===== src/rtl/axis_mem_arbiter_pkg.sv =====
// Shared types and helpers for the AXI-Stream memory-write arbiter.
package axis_mem_arbiter_pkg;

    // Arbiter FSM encoding, kept stable for reuse by a read-side arbiter.
    typedef enum logic [1:0] {
        ST_IDLE  = 2'd0,
        ST_GRANT = 2'd1,
        ST_DRAIN = 2'd2
    } arb_state_e;

    // Ceiling log2 with a floor of 1 so a field is never zero bits wide.
    function automatic int unsigned clog2(input int unsigned value);
        int unsigned result;
        result = 1;
        for (int unsigned b = 1; b < 32; b++) begin
            if ((32'd1 << b) < value) begin
                result = b + 1;
            end
        end
        return result;
    endfunction

endpackage


===== src/rtl/axis_rr_picker.sv =====
// Combinational round-robin pick: first set request at or above ptr, wrapping.
module axis_rr_picker
    import axis_mem_arbiter_pkg::*;
#(
    parameter int unsigned NUM_REQ = 4
) (
    input  logic [NUM_REQ-1:0]        req,
    input  logic [clog2(NUM_REQ)-1:0] ptr,
    output logic                      any,
    output logic [clog2(NUM_REQ)-1:0] idx
);

    localparam int unsigned IW = clog2(NUM_REQ);

    logic [NUM_REQ-1:0] rot;
    int unsigned        src;
    int unsigned        sel;

    // Rotate so ptr sits at bit 0, priority-encode the lowest bit, rotate back.
    always_comb begin
        rot = '0;
        src = 0;
        sel = 0;
        any = 1'b0;
        for (int unsigned j = 0; j < NUM_REQ; j++) begin
            src = j + 32'(ptr);
            if (src >= NUM_REQ) begin
                src = src - NUM_REQ;
            end
            rot[j] = req[src];
        end
        for (int j = int'(NUM_REQ) - 1; j >= 0; j--) begin
            if (rot[j]) begin
                any = 1'b1;
                sel = 32'(j);
            end
        end
        src = sel + 32'(ptr);
        if (src >= NUM_REQ) begin
            src = src - NUM_REQ;
        end
        idx = IW'(src);
    end

endmodule


===== src/rtl/axis_mem_arbiter.sv =====
// Packet-level round-robin arbiter merging NUM_REQ AXI-Stream producers into one
// registered write stream; over-length packets are truncated and drained.
module axis_mem_arbiter
    import axis_mem_arbiter_pkg::*;
#(
    parameter int unsigned NUM_REQ    = 4,
    parameter int unsigned DATA_WIDTH = 32,
    parameter int unsigned MAX_BEATS  = 4096
) (
    input  logic                              axis_aclk,
    input  logic                              axis_areset,
    input  logic [NUM_REQ*DATA_WIDTH-1:0]     s01_axis_tdata,
    input  logic [NUM_REQ*(DATA_WIDTH/8)-1:0] s01_axis_tstrb,
    input  logic [NUM_REQ-1:0]                s01_axis_tvalid,
    input  logic [NUM_REQ-1:0]                s01_axis_tlast,
    output logic [NUM_REQ-1:0]                s01_axis_tready,
    output logic [DATA_WIDTH-1:0]             m01_axis_tdata,
    output logic [DATA_WIDTH/8-1:0]           m01_axis_tstrb,
    output logic                              m01_axis_tvalid,
    output logic                              m01_axis_tlast,
    input  logic                              m01_axis_tready,
    output logic [clog2(NUM_REQ)-1:0]         grant_id,
    output logic                              busy,
    output logic                              err_len
);

    localparam int unsigned SW = DATA_WIDTH / 8;
    localparam int unsigned IW = clog2(NUM_REQ);
    localparam int unsigned CW = clog2(MAX_BEATS + 1);

    arb_state_e          state_q, state_d;
    logic [IW-1:0]       ptr_q, ptr_d;
    logic [IW-1:0]       grant_d;
    logic                busy_d;
    logic                err_d;
    logic [CW-1:0]       beat_cnt_q, beat_cnt_d;
    logic [CW-1:0]       cnt_inc;
    logic [IW-1:0]       ptr_after;

    logic                pick_any;
    logic [IW-1:0]       pick_idx;

    logic [DATA_WIDTH-1:0] sel_data;
    logic [SW-1:0]         sel_strb;
    logic                  sel_valid;
    logic                  sel_last;

    logic                out_free;
    logic                load;
    logic                force_last;
    logic [NUM_REQ-1:0]  ready;

    axis_rr_picker #(
        .NUM_REQ (NUM_REQ)
    ) u_picker (
        .req (s01_axis_tvalid),
        .ptr (ptr_q),
        .any (pick_any),
        .idx (pick_idx)
    );

    // Route the granted requester's beat to the arbiter core.
    always_comb begin
        sel_data  = '0;
        sel_strb  = '0;
        sel_valid = 1'b0;
        sel_last  = 1'b0;
        for (int unsigned i = 0; i < NUM_REQ; i++) begin
            if (grant_id == IW'(i)) begin
                sel_data  = s01_axis_tdata[i*DATA_WIDTH +: DATA_WIDTH];
                sel_strb  = s01_axis_tstrb[i*SW +: SW];
                sel_valid = s01_axis_tvalid[i];
                sel_last  = s01_axis_tlast[i];
            end
        end
    end

    assign out_free  = !m01_axis_tvalid || m01_axis_tready;
    assign cnt_inc   = beat_cnt_q + CW'(1);
    assign ptr_after = (grant_id == IW'(NUM_REQ - 1)) ? '0 : grant_id + IW'(1);

    // Next-state, grant bookkeeping, beat counting and tready demux.
    always_comb begin
        state_d    = state_q;
        ptr_d      = ptr_q;
        grant_d    = grant_id;
        busy_d     = busy;
        err_d      = 1'b0;
        beat_cnt_d = beat_cnt_q;
        ready      = '0;
        load       = 1'b0;
        force_last = 1'b0;
        case (state_q)
            ST_IDLE: begin
                if (pick_any) begin
                    grant_d = pick_idx;
                    busy_d  = 1'b1;
                    state_d = ST_GRANT;
                end
            end
            ST_GRANT: begin
                ready[grant_id] = out_free;
                if (sel_valid && out_free) begin
                    load = 1'b1;
                    if (sel_last) begin
                        ptr_d      = ptr_after;
                        beat_cnt_d = '0;
                        busy_d     = 1'b0;
                        state_d    = ST_IDLE;
                    end else if (cnt_inc == CW'(MAX_BEATS)) begin
                        force_last = 1'b1;
                        err_d      = 1'b1;
                        beat_cnt_d = '0;
                        state_d    = ST_DRAIN;
                    end else begin
                        beat_cnt_d = cnt_inc;
                    end
                end
            end
            ST_DRAIN: begin
                ready[grant_id] = 1'b1;
                if (sel_valid && sel_last) begin
                    ptr_d   = ptr_after;
                    busy_d  = 1'b0;
                    state_d = ST_IDLE;
                end
            end
            default: begin
                state_d = ST_IDLE;
            end
        endcase
    end

    assign s01_axis_tready = ready;

    // Control state registers.
    always_ff @(posedge axis_aclk or posedge axis_areset) begin
        if (axis_areset) begin
            state_q    <= ST_IDLE;
            ptr_q      <= '0;
            grant_id   <= '0;
            busy       <= 1'b0;
            err_len    <= 1'b0;
            beat_cnt_q <= '0;
        end else begin
            state_q    <= state_d;
            ptr_q      <= ptr_d;
            grant_id   <= grant_d;
            busy       <= busy_d;
            err_len    <= err_d;
            beat_cnt_q <= beat_cnt_d;
        end
    end

    // Output register slice; payload holds while stalled.
    always_ff @(posedge axis_aclk or posedge axis_areset) begin
        if (axis_areset) begin
            m01_axis_tvalid <= 1'b0;
            m01_axis_tdata  <= '0;
            m01_axis_tstrb  <= '0;
            m01_axis_tlast  <= 1'b0;
        end else if (load) begin
            m01_axis_tvalid <= 1'b1;
            m01_axis_tdata  <= sel_data;
            m01_axis_tstrb  <= sel_strb;
            m01_axis_tlast  <= sel_last || force_last;
        end else if (m01_axis_tready) begin
            m01_axis_tvalid <= 1'b0;
        end
    end

endmodule


===== config.mk =====
export PLATFORM = ihp-sg13g2
export DESIGN_NAME = axis_mem_arbiter
export DESIGN_NICKNAME = d
export VERILOG_FILES = /design/src/rtl/axis_mem_arbiter_pkg.sv /design/src/rtl/axis_rr_picker.sv /design/src/rtl/axis_mem_arbiter.sv
export SDC_FILE = /design/constraint.sdc
export NUM_CORES = 1
export LEC_CHECK = 0
export BUFFER_PORTS_ARGS = -buffer_cell sg13g2_buf_2
export CAP_MARGIN = 20
export CORE_ASPECT_RATIO = 1.1
export CORE_MARGIN = 18
export CORE_UTILIZATION = 52
export CTS_CLUSTER_DIAMETER = 80
export DETAILED_ROUTE_END_ITERATION = 10
export MAX_ROUTING_LAYER = Metal4
export PLACE_DENSITY_LB_ADDON = 0.1
export RECOVER_POWER = 25
export SYNTH_ARGS = -nofsm -noshare
export SYNTH_HDL_FRONTEND = slang
export SYNTH_SLANG_ARGS = --single-unit

===== constraint.sdc =====
create_clock -name axis_aclk -period 3.2 [get_ports axis_aclk]
set_input_delay 0.32 -clock axis_aclk [delete_from_list [all_inputs] [get_ports axis_aclk]]
set_output_delay 0.32 -clock axis_aclk [all_outputs]
set_load 0.05 [all_outputs]

==> results of run 1 <==
cell usage after synthesis, drive strengths merged, types with 4 or more instances:
master | count | area (sq um)
and4 | 4 | 58.06
nor3 | 4 | 36.29
mux4 | 38 | 1448
nand3 | 8 | 72.58
nand2 | 7 | 54.43
nor2b | 5 | 45.36
nor4 | 5 | 65.32
nor2 | 9 | 65.32
mux2 | 39 | 707.6
inv | 11 | 59.88
buf | 22 | 275.8
o21ai | 15 | 136.1
a21o | 9 | 114.3
nand2b | 4 | 36.29
a21oi | 9 | 81.65
nand4 | 4 | 43.55
dfrbpq | 59 | 2890
worst paths after layout:
kind | cells past startpoint | to | slack (ns) | start
setup / recovery | 6 | m01_axis_tdata[1]$_DFFE_PP0P_ | 1.17 | grant_id[0]$_DFFE_PP0P_
hold / removal | 3 | m01_axis_tvalid$_DFFE_PP0P_ | 0.26 | m01_axis_tready
setup reg to reg | 6 | m01_axis_tdata[1]$_DFFE_PP0P_ | 1.17 | grant_id[0]$_DFFE_PP0P_
hold reg to reg | 2 | beat_cnt_q[12]$_DFFE_PP0P_ | 0.28 | beat_cnt_q[12]$_DFFE_PP0P_
max in group asynchronous | 5 | m01_axis_tdata[21]$_DFFE_PP0P_ | 2.10 | axis_areset
min in group asynchronous | 2 | beat_cnt_q[10]$_DFFE_PP0P_ | 0.34 | axis_areset
layer usage:
layer	global-route usage (%)	part of all wire (%)	up-vias
Metal2	22.42	50	1274
Metal4	0.7585	2.7	0
Metal5	-	0	-
Metal1	-	-	1574
Metal3	15.83	47	43
final cells by class:
class / count / area, sq um
fill: 540 / 3355
multi-input combinational: 175 / 3143
sequential: 59 / 2890
timing repair buffer: 233 / 2054
clock buffer: 17 / 391.9
inverter: 11 / 59.88
clock inverter: 5 / 27.22
report_power, final:
| part | internal (mW) | total (mW) | switching, mW |
|---|---|---|---|
| registers | 1.43 | 1.55 | 0.119 |
| logic | 0.944 | 1.97 | 1.03 |
| clock network | 0.380 | 0.589 | 0.208 |
| total | 2.76 | 4.11 | 1.36 |
worst max-delay path: stages, from the launching register on:
cell	delay (ns)
dfrbpq_1	0.24
buf_1	0.28
buf_1	0.28
buf_1	0.28
buf_1	0.38
mux4_1	0.33
mux2_1	0.12
metrics by stage:
step	area, sq um	cells	util [%]
after floorplan	6369	267	-
after global placement	8147	478	68.34
after detailed placement	8147	478	68.34
after CTS	8566	500	71.86
after global routing	8566	500	71.86
final	8566	500	71.86
cell families after synthesis:
kind of cell,Yosys count,share of synthesized area [%]
mux,77,33.85
compound gates,37,6.010
xor+xnor,1,0.2279
buf+inv,33,5.271
flops,59,45.39
simple gates,60,9.259
registers in the layout (all words and copies together), names as in the netlist:
register,flops
grant_id,2
err_len,1
m01_axis_tstrb,4
ptr_q,2
state_q,2
m01_axis_tvalid,1
busy,1
beat_cnt_q,13
m01_axis_tlast,1
m01_axis_tdata,32
==> out/results.ini, run 1 <==
[run_status]
status = finished with violations
violations = max-fanout violations

[cts]
clock_latency_ns = 0.33
clk_pin_slew_ns = 0.03
cts_tree = built
numCtsBuffers = 17
root_buffer = buf_4
clock_sinks = 59
hold_buffers = 0
h-tree-depth = 4
cts-resized-gates = 0
cts_setup_buffers = 0
clock_path_buffers = 2

[cells_and_area]
nets = 652
diodes = 0
mostFrequentLayoutCells = 200 x buf_2, 59 x dfrbpq_1, 39 x mux2_1
drive_above_1_share_pct = 43.80
layout_commonest_cell = buf_2
syn_to_final_growth_pct = 34.50

[pwr]
power.total_mw = 4.112
power_density_mw_per_mm2 = 480.1
ir_drop_v = 0.004769
p_leak_nw = 273.0

[global_routing]
global_route.usage.total_pct = 13.24
grt_overflow = 0
grt_max_degree = 17
grt_antenna_before_repair = 0
grt_first_pass_wirelength_um = 22560
grt_pass1_vias = 3235

[yosys]
netlist_instances = 267
yosysWarningCount = 1
yosysUniqueCellTypes = 30
synth-main-ff-cell = dfrbpq_1
synth_seq_cells = 59
synth_seq_area_share_pct = 45.39
postSynthNetCount = 422
syn-mean-instance-area_sq_um = 23.85
syn-cell-area_sq_mm = 0.006369

[sta]
post-route-min-period_ns = 2.033
worstMarginPinSlew_ns = 0.3861
setup_slack_ns = 1.167
period_share_pct = 63.52
slew_viol_final = 0
rsz0062_at_grt = no
finalHoldViolCount = 0
whs_ns = 0.2621
fin_skew_ns = 0.002064
finalSetupViolCount = 0
fanout_violations = 1
relSlewSlack_pct = 84.60
fmax_ghz = 0.4919
tns_ns = 0

[placement]
hpwl_um = 12750
pre_cts_ws_ns = 1.162
port_buffers = 200
gp_congestion = 0.7852

[drt]
wire_per_inst_um = 30.49
postRouteWirelength_um = 15250
vias = 2891
route.metal3.wl_um = 7159
via_per_inst = 5.782
route.detailed.drc = 0
drtIter0Drc = 128
drt-metal2-wl_um = 7671
drtAntennaViolNets = 0
drt-pass1-iter-count = 4
wl_metal4_um = 415

[critical_path]
worstPathArrival_ns = 2.24
path_max_fanout = 8
worstSetupEndpointType = register
crit_path_start_kind = register
criticalPathCategory = register to register
cp.required_ns = 3.41

[floorplanning]
dieHeight_um = 152.1
ios = 201
fp-row-count = 30
dieArea_sq_mm = 0.02152
core_sq_mm = 0.01192
start_util_pct = 53.42
die_w_um = 141.5
n_tap_cell = 0

[worst_hold_path]
hp-class = input port to register

[flow_run]
cap_violations = 0

(Power assumes the default switching activity.)
==> run 2: changes to the inputs <==
CORE_UTILIZATION = 43   (was 52)
clock period = 1.85 ns   (was 3.2 ns; I/O delays follow)
==> out/results.ini, run 2 (same netlist as run 1, synthesis figures left out) <==
[pwr]
p_int_mw = 4.783  ; was 2.756 mW
netSwitchingFraction_pct = 32.87  ; was 32.97%
pwr-share-comb_pct = 48.3  ; was 48.0%
clkPwrFrac_pct = 14.2  ; was 14.3%
ir_drop_v = 0.007483  ; was 0.004769 V
power.switching_mw = 2.342  ; was 1.356 mW
p_seq_share_pct = 37.5  ; was 37.7%
power_density_mw_per_mm2 = 826.3  ; was 480.1 mW/mm^2
p_leak_nw = 422.2  ; was 273.0 nW
power.total_mw = 7.126  ; was 4.112 mW

[cells_and_area]
diodes = 0  ; unchanged
layout_commonest_cell = buf_2  ; unchanged
fin_util_pct = 59.76  ; was 71.86%
finalInstanceArea_sq_mm = 0.008624  ; was 0.008566 sq mm
syn_to_final_growth_pct = 35.41  ; was 34.50%
fillCellCount = 776  ; was 540
top_register = m01_axis_tdata  ; unchanged
drive_above_1_share_pct = 43.11  ; was 43.80%
largest_reg_flops = 32  ; unchanged
reg_top3 = m01_axis_tdata: 32 flops, beat_cnt_q: 13 flops, m01_axis_tstrb: 4 flops  ; unchanged
instances_no_fill = 508  ; was 500
mostFrequentLayoutCells = 200 x buf_2, 59 x dfrbpq_1, 41 x buf_1  ; was 200 x buf_2, 59 x dfrbpq_1, 39 x mux2_1
nets = 660  ; was 652

[sta]
period_share_pct = 82.67
slew_viol_final = 0  ; unchanged
fin_skew_ns = 0.004464  ; was 0.002064 ns
rsz0062_at_grt = no  ; unchanged
finalHoldViolCount = 0  ; unchanged
relSlewSlack_pct = 84.08  ; was 84.60%
fanout_violations = 1  ; unchanged
worstMarginPinSlew_ns = 0.3991  ; was 0.3861 ns
fmax_ghz = 0.6539
post-route-min-period_ns = 1.529
finalSetupViolCount = 0  ; unchanged
tns_ns = 0  ; unchanged

[cts]
cts-resized-gates = 0  ; unchanged
clock_latency_ns = 0.33  ; about the same
h-tree-depth = 4  ; unchanged
clock_sinks = 59  ; unchanged
hold_buffers = 0  ; unchanged
cts_tree = built  ; unchanged
cts_setup_buffers = 0  ; unchanged
clk_pin_slew_ns = 0.03  ; about the same
numCtsBuffers = 17  ; unchanged
clock_path_buffers = 2  ; unchanged
root_buffer = buf_4  ; unchanged

[floorplanning]
core_sq_mm = 0.01443  ; was 0.01192 sq mm
n_tap_cell = 0  ; unchanged
dieArea_sq_mm = 0.02488  ; was 0.02152 sq mm
ios = 201  ; unchanged
fp-row-count = 33  ; was 30
dieHeight_um = 163.6  ; was 152.1 um
start_util_pct = 44.13  ; was 53.42%
die_w_um = 152.0  ; was 141.5 um

[worst_hold_path]
hp-class = input port to register  ; unchanged

[drt]
vias = 2911  ; was 2891
via_per_inst = 5.730  ; was 5.782
route.metal3.wl_um = 7583  ; was 7159 um
postRouteWirelength_um = 15840  ; was 15250 um
route.detailed.drc = 0  ; unchanged
drt-pass1-iter-count = 4  ; unchanged
wl_metal4_um = 132  ; was 415 um
drtIter0Drc = 124  ; was 128
drtAntennaViolNets = 0  ; unchanged
drt-metal2-wl_um = 8125  ; was 7671 um
wire_per_inst_um = 31.18  ; was 30.49 um

[critical_path]
cp.required_ns = 1.66  ; was 3.41 ns
crit_path_start_kind = register  ; unchanged
worstSetupEndpointType = output port  ; was register
path_max_fanout = 8  ; unchanged
criticalPathCategory = register to output port  ; was register to register
worstPathArrival_ns = 1.34  ; was 2.24 ns

[global_routing]
grt_busiest_layer = Metal2  ; unchanged
grtUsagemetal2_pct = 20.59  ; was 22.42%
grt_antenna_before_repair = 0  ; unchanged
grt_pass1_vias = 3350  ; was 3235
grt_use_metal3_pct = 14.08  ; was 15.83%
metal4_usage_pct = 0  ; was 0.7585%
grt_max_degree = 17  ; unchanged
grt_overflow = 0  ; unchanged
global_route.usage.total_pct = 11.83  ; was 13.24%
grt_first_pass_wirelength_um = 23230  ; was 22560 um

[run_status]
status = finished with violations  ; unchanged
violations = max-fanout violations  ; unchanged

[placement]
post_dp_cell_area_sq_mm = 0.008205  ; was 0.008147 sq mm
dp_cells = 486  ; was 478
port_buffers = 200  ; unchanged
gp_congestion = 0.7820  ; was 0.7852
hpwl_um = 13430  ; was 12750 um

[flow_run]
cap_violations = 0  ; unchanged

## run 2: cell types whose count changed in the layout (fill, tap and decap cells not counted), sizes merged
cell  delta
buf      +8
## run 2: final timing paths
check                                            from                            end  slack, ns  cells past startpoint
max in group asynchronous                 axis_areset         state_q[1]$_DFFE_PP0P_       1.24                      4
min in group asynchronous                 axis_areset      beat_cnt_q[6]$_DFFE_PP0P_       0.27                      3
setup reg to reg              grant_id[0]$_DFFE_PP0P_  m01_axis_tdata[3]$_DFFE_PP0P_       0.47                      4
setup / recovery              grant_id[1]$_DFFE_PP0P_             s01_axis_tready[2]       0.32                      5
hold reg to reg            beat_cnt_q[12]$_DFFE_PP0P_     beat_cnt_q[12]$_DFFE_PP0P_       0.27                      2
hold / removal                        m01_axis_tready    m01_axis_tvalid$_DFFE_PP0P_       0.12                      3
## run 2: power by group through the flow
| stage | clock network [mW] | registers [mW] | logic [mW] |
|---|---|---|---|
| floorplan | 0 | 3.37 | 2.08 |
| global placement | 0 | 2.69 | 3.44 |
| detailed placement | 0 | 2.69 | 3.48 |
| CTS | 1.02 | 2.69 | 3.47 |
| global route | 1.08 | 2.73 | 3.65 |
| finish | 1.01 | 2.67 | 3.44 |
## run 2: critical path, cell delays in order (launching register included)
cell      delay (ns)
dfrbpq_1        0.21
buf_1           0.21
buf_1           0.22
inv_1           0.08
nor3_1          0.12
buf_2           0.18
## run 2: stage by stage
stage | hold slack (ns) | setup WS (ns)
2_1_floorplan | 0.2465 | 0.4052
3_3_place_gp | 0.2609 | 0.4807
3_5_place_dp | 0.2579 | 0.4315
4_1_cts | 0.1162 | 0.3031
5_1_grt | 0.1362 | 0.1702
6_report | 0.1228 | 0.3207
## run 2: cell type report
cell class / count / area (sq um) / area share [%]
Clock buffer: 17 / 391.9 / 4.544
Clock inverter: 5 / 27.22 / 0.3156
Inverter: 11 / 59.88 / 0.6943
Multi-Input combinational cell: 175 / 3143 / 36.44
Sequential cell: 59 / 2890 / 33.52
Timing Repair Buffer: 241 / 2112 / 24.49
## run 2: metal layers
metal   up-vias  part of all wire (%)
Metal5        -                     0
Metal4        0                  0.83
Metal3       22                    48
Metal2     1297                    51
Metal1     1592                     -
==> run 3: changes to the inputs <==
clock period = 1.4 ns   (was 1.85 ns; I/O delays follow)
==> out/results.ini, run 3 (same netlist as run 1, synthesis figures left out) <==
[run_status]
status = finished with violations  ; unchanged
violations = max-fanout violations  ; unchanged

[floorplanning]
ios = 201  ; unchanged
start_util_pct = 44.13  ; unchanged
core_sq_mm = 0.01443  ; unchanged
dieArea_sq_mm = 0.02488  ; unchanged
die_w_um = 152.0  ; unchanged
dieHeight_um = 163.6  ; unchanged
n_tap_cell = 0  ; unchanged
fp-row-count = 33  ; unchanged

[critical_path]
criticalPathCategory = register to output port  ; unchanged
reg2regPathDepth = 5  ; was 4
worstSetupEndpointType = output port  ; unchanged
worstPathArrival_ns = 1.13  ; was 1.34 ns
path_max_fanout = 7  ; was 8
cp.required_ns = 1.26  ; was 1.66 ns
r2r_slack_ns = 0.14  ; was 0.47 ns
r2r-start = grant_id[0]$_DFFE_PP0P_  ; unchanged
crit_path_start_kind = register  ; unchanged
rr_endpoint = m01_axis_tstrb[3]$_DFFE_PP0P_  ; was m01_axis_tdata[3]$_DFFE_PP0P_

[placement]
gp_congestion = 0.7789  ; was 0.7820
port_buffers = 200  ; unchanged
hpwl_um = 13150  ; was 13430 um
post_dp_cell_area_sq_mm = 0.008236  ; was 0.008205 sq mm

[sta]
worstMarginPinSlew_ns = 0.3058  ; was 0.3991 ns
post-route-min-period_ns = 1.274
finalHoldViolCount = 0  ; unchanged
whs_ns = 0.07410  ; was 0.1228 ns
fmax_ghz = 0.7850
rsz0062_at_grt = no  ; unchanged
tns_ns = 0  ; unchanged
fanout_violations = 1  ; unchanged
period_share_pct = 90.99
relSlewSlack_pct = 87.80  ; was 84.08%
finalSetupViolCount = 0  ; unchanged
fin_skew_ns = 0.005186  ; was 0.004464 ns
slew_viol_final = 0  ; unchanged

[drt]
postRouteWirelength_um = 15790  ; was 15840 um
drtIter0Drc = 168  ; was 124
drt-pass1-iter-count = 4  ; unchanged
drtAntennaViolNets = 0  ; unchanged
vias = 2938  ; was 2911
route.detailed.drc = 0  ; unchanged
wire_per_inst_um = 31.14  ; was 31.18 um
via_per_inst = 5.795  ; was 5.730

[global_routing]
grt_busiest_layer = Metal2  ; unchanged
metal4_usage_pct = 0.09445  ; was 0%
grt_pass1_vias = 3272  ; was 3350
grtUsagemetal2_pct = 19.72  ; was 20.59%
global_route.usage.total_pct = 11.75  ; was 11.83%
grt_antenna_before_repair = 0  ; unchanged
grt_use_metal3_pct = 14.45  ; was 14.08%
grt_max_degree = 17  ; unchanged
grt_first_pass_wirelength_um = 22820  ; was 23230 um
grt_overflow = 0  ; unchanged

[cts]
clock_sinks = 59  ; unchanged
clock_path_buffers = 2  ; unchanged
numCtsBuffers = 17  ; unchanged
root_buffer = buf_4  ; unchanged
cts_tree = built  ; unchanged
hold_buffers = 0  ; unchanged
clock_latency_ns = 0.33  ; about the same
clk_pin_slew_ns = 0.03  ; about the same
h-tree-depth = 4  ; unchanged

[cells_and_area]
mostFrequentLayoutCells = 210 x buf_2, 58 x dfrbpq_1, 39 x mux2_1  ; was 200 x buf_2, 59 x dfrbpq_1, 41 x buf_1
diodes = 0  ; unchanged
syn_to_final_growth_pct = 36.21  ; was 35.41%
reg_top3 = m01_axis_tdata: 32 flops, beat_cnt_q: 13 flops, m01_axis_tstrb: 4 flops  ; unchanged
layout_commonest_cell = buf_2  ; unchanged
largest_reg_flops = 32  ; unchanged
drive_above_1_share_pct = 46.55  ; was 43.11%
nets = 659  ; was 660
top_register = m01_axis_tdata  ; unchanged
finalInstanceArea_sq_mm = 0.008675  ; was 0.008624 sq mm

[worst_hold_path]
min_delay_worst_endpoint = grant_id[0]$_DFFE_PP0P_  ; was m01_axis_tvalid$_DFFE_PP0P_
hp-class = input port to register  ; unchanged
min-delay-start = s01_axis_tvalid[1]  ; was m01_axis_tready
min_path_cells = 3  ; unchanged

[pwr]
power_density_mw_per_mm2 = 1096  ; was 826.3 mW/mm^2
ir_drop_v = 0.01304  ; was 0.007483 V
p_leak_nw = 420.3  ; was 422.2 nW

[flow_run]
cap_violations = 0  ; unchanged

run 3: cell types whose count changed in the layout (fill, tap and decap cells not counted), sizes merged:
cell	previous run	this run
buf	258	257
run 3: worst max path at each step:
| stage | startpoint | endpoint | slack, ns | cells after the start |
|---|---|---|---|---|
| 2_1_floorplan | grant_id[1]$_DFFE_PP0P_ | s01_axis_tready[2] | 0.0002 | 4 |
| 3_3_place_gp | grant_id[0]$_DFFE_PP0P_ | m01_axis_tdata[1]$_DFFE_PP0P_ | 0.1 | 5 |
| 3_5_place_dp | grant_id[0]$_DFFE_PP0P_ | m01_axis_tdata[29]$_DFFE_PP0P_ | 0.04 | 5 |
| 4_1_cts | state_q[0]$_DFFE_PP0P_ | s01_axis_tready[2] | 0.05 | 4 |
| 5_1_grt | grant_id[1]$_DFFE_PP0P_ | s01_axis_tready[3] | 0.03 | 4 |
| 6_report | grant_id[1]$_DFFE_PP0P_ | s01_axis_tready[3] | 0.13 | 4 |
run 3: power by group:
part           switching, mW  internal, mW  total (mW)
logic                   2.35          2.25        4.59
clock network          0.472         0.869        1.34
registers              0.300          3.27        3.58
run 3: through the flow:
step | util [%] | setup WS (ns) | std cells | total power, mW
global placement | 57.07 | 0.09883 | 485 | 8.143
detailed placement | 57.07 | 0.04318 | 485 | 8.197
CTS | 60.02 | 0.04868 | 507 | 9.560
global route | 60.12 | 0.03197 | 507 | 9.944
finish | 60.12 | 0.1261 | 507 | 9.511
floorplan | - | 0.0001895 | 267 | 7.196
run 3: layout make-up:
type,count,area (sq um)
clock buffers,17,391.9
clock inverters,5,27.22
fillers,761,5755
inverters,11,59.88
multi-input cells,175,3159
flip-flops and latches,59,2892
repair buffers,240,2145
run 3: routing by layer:
metal	wire [um]	vias to the layer above	part of all wire (%)
Metal5	0	-	0
Metal4	214	0	1.4
Metal3	7568	34	48
Metal2	8005	1310	51
Metal1	-	1594	-
run 3: worst max-delay path, cell delays in order, from the launching register on:
cell,delay (ns)
dfrbpq_1,0.29
buf_1,0.15
inv_1,0.06
nor3_1,0.12
buf_2,0.18
run 3: repair_timing:
item | in CTS | in global routing
setup buffers | 0 | 0
setup endpoints to repair | 1 | 31
pin swaps | 0 | 0
gates cloned | 0 | 0
gates resized for setup | 1 | 4
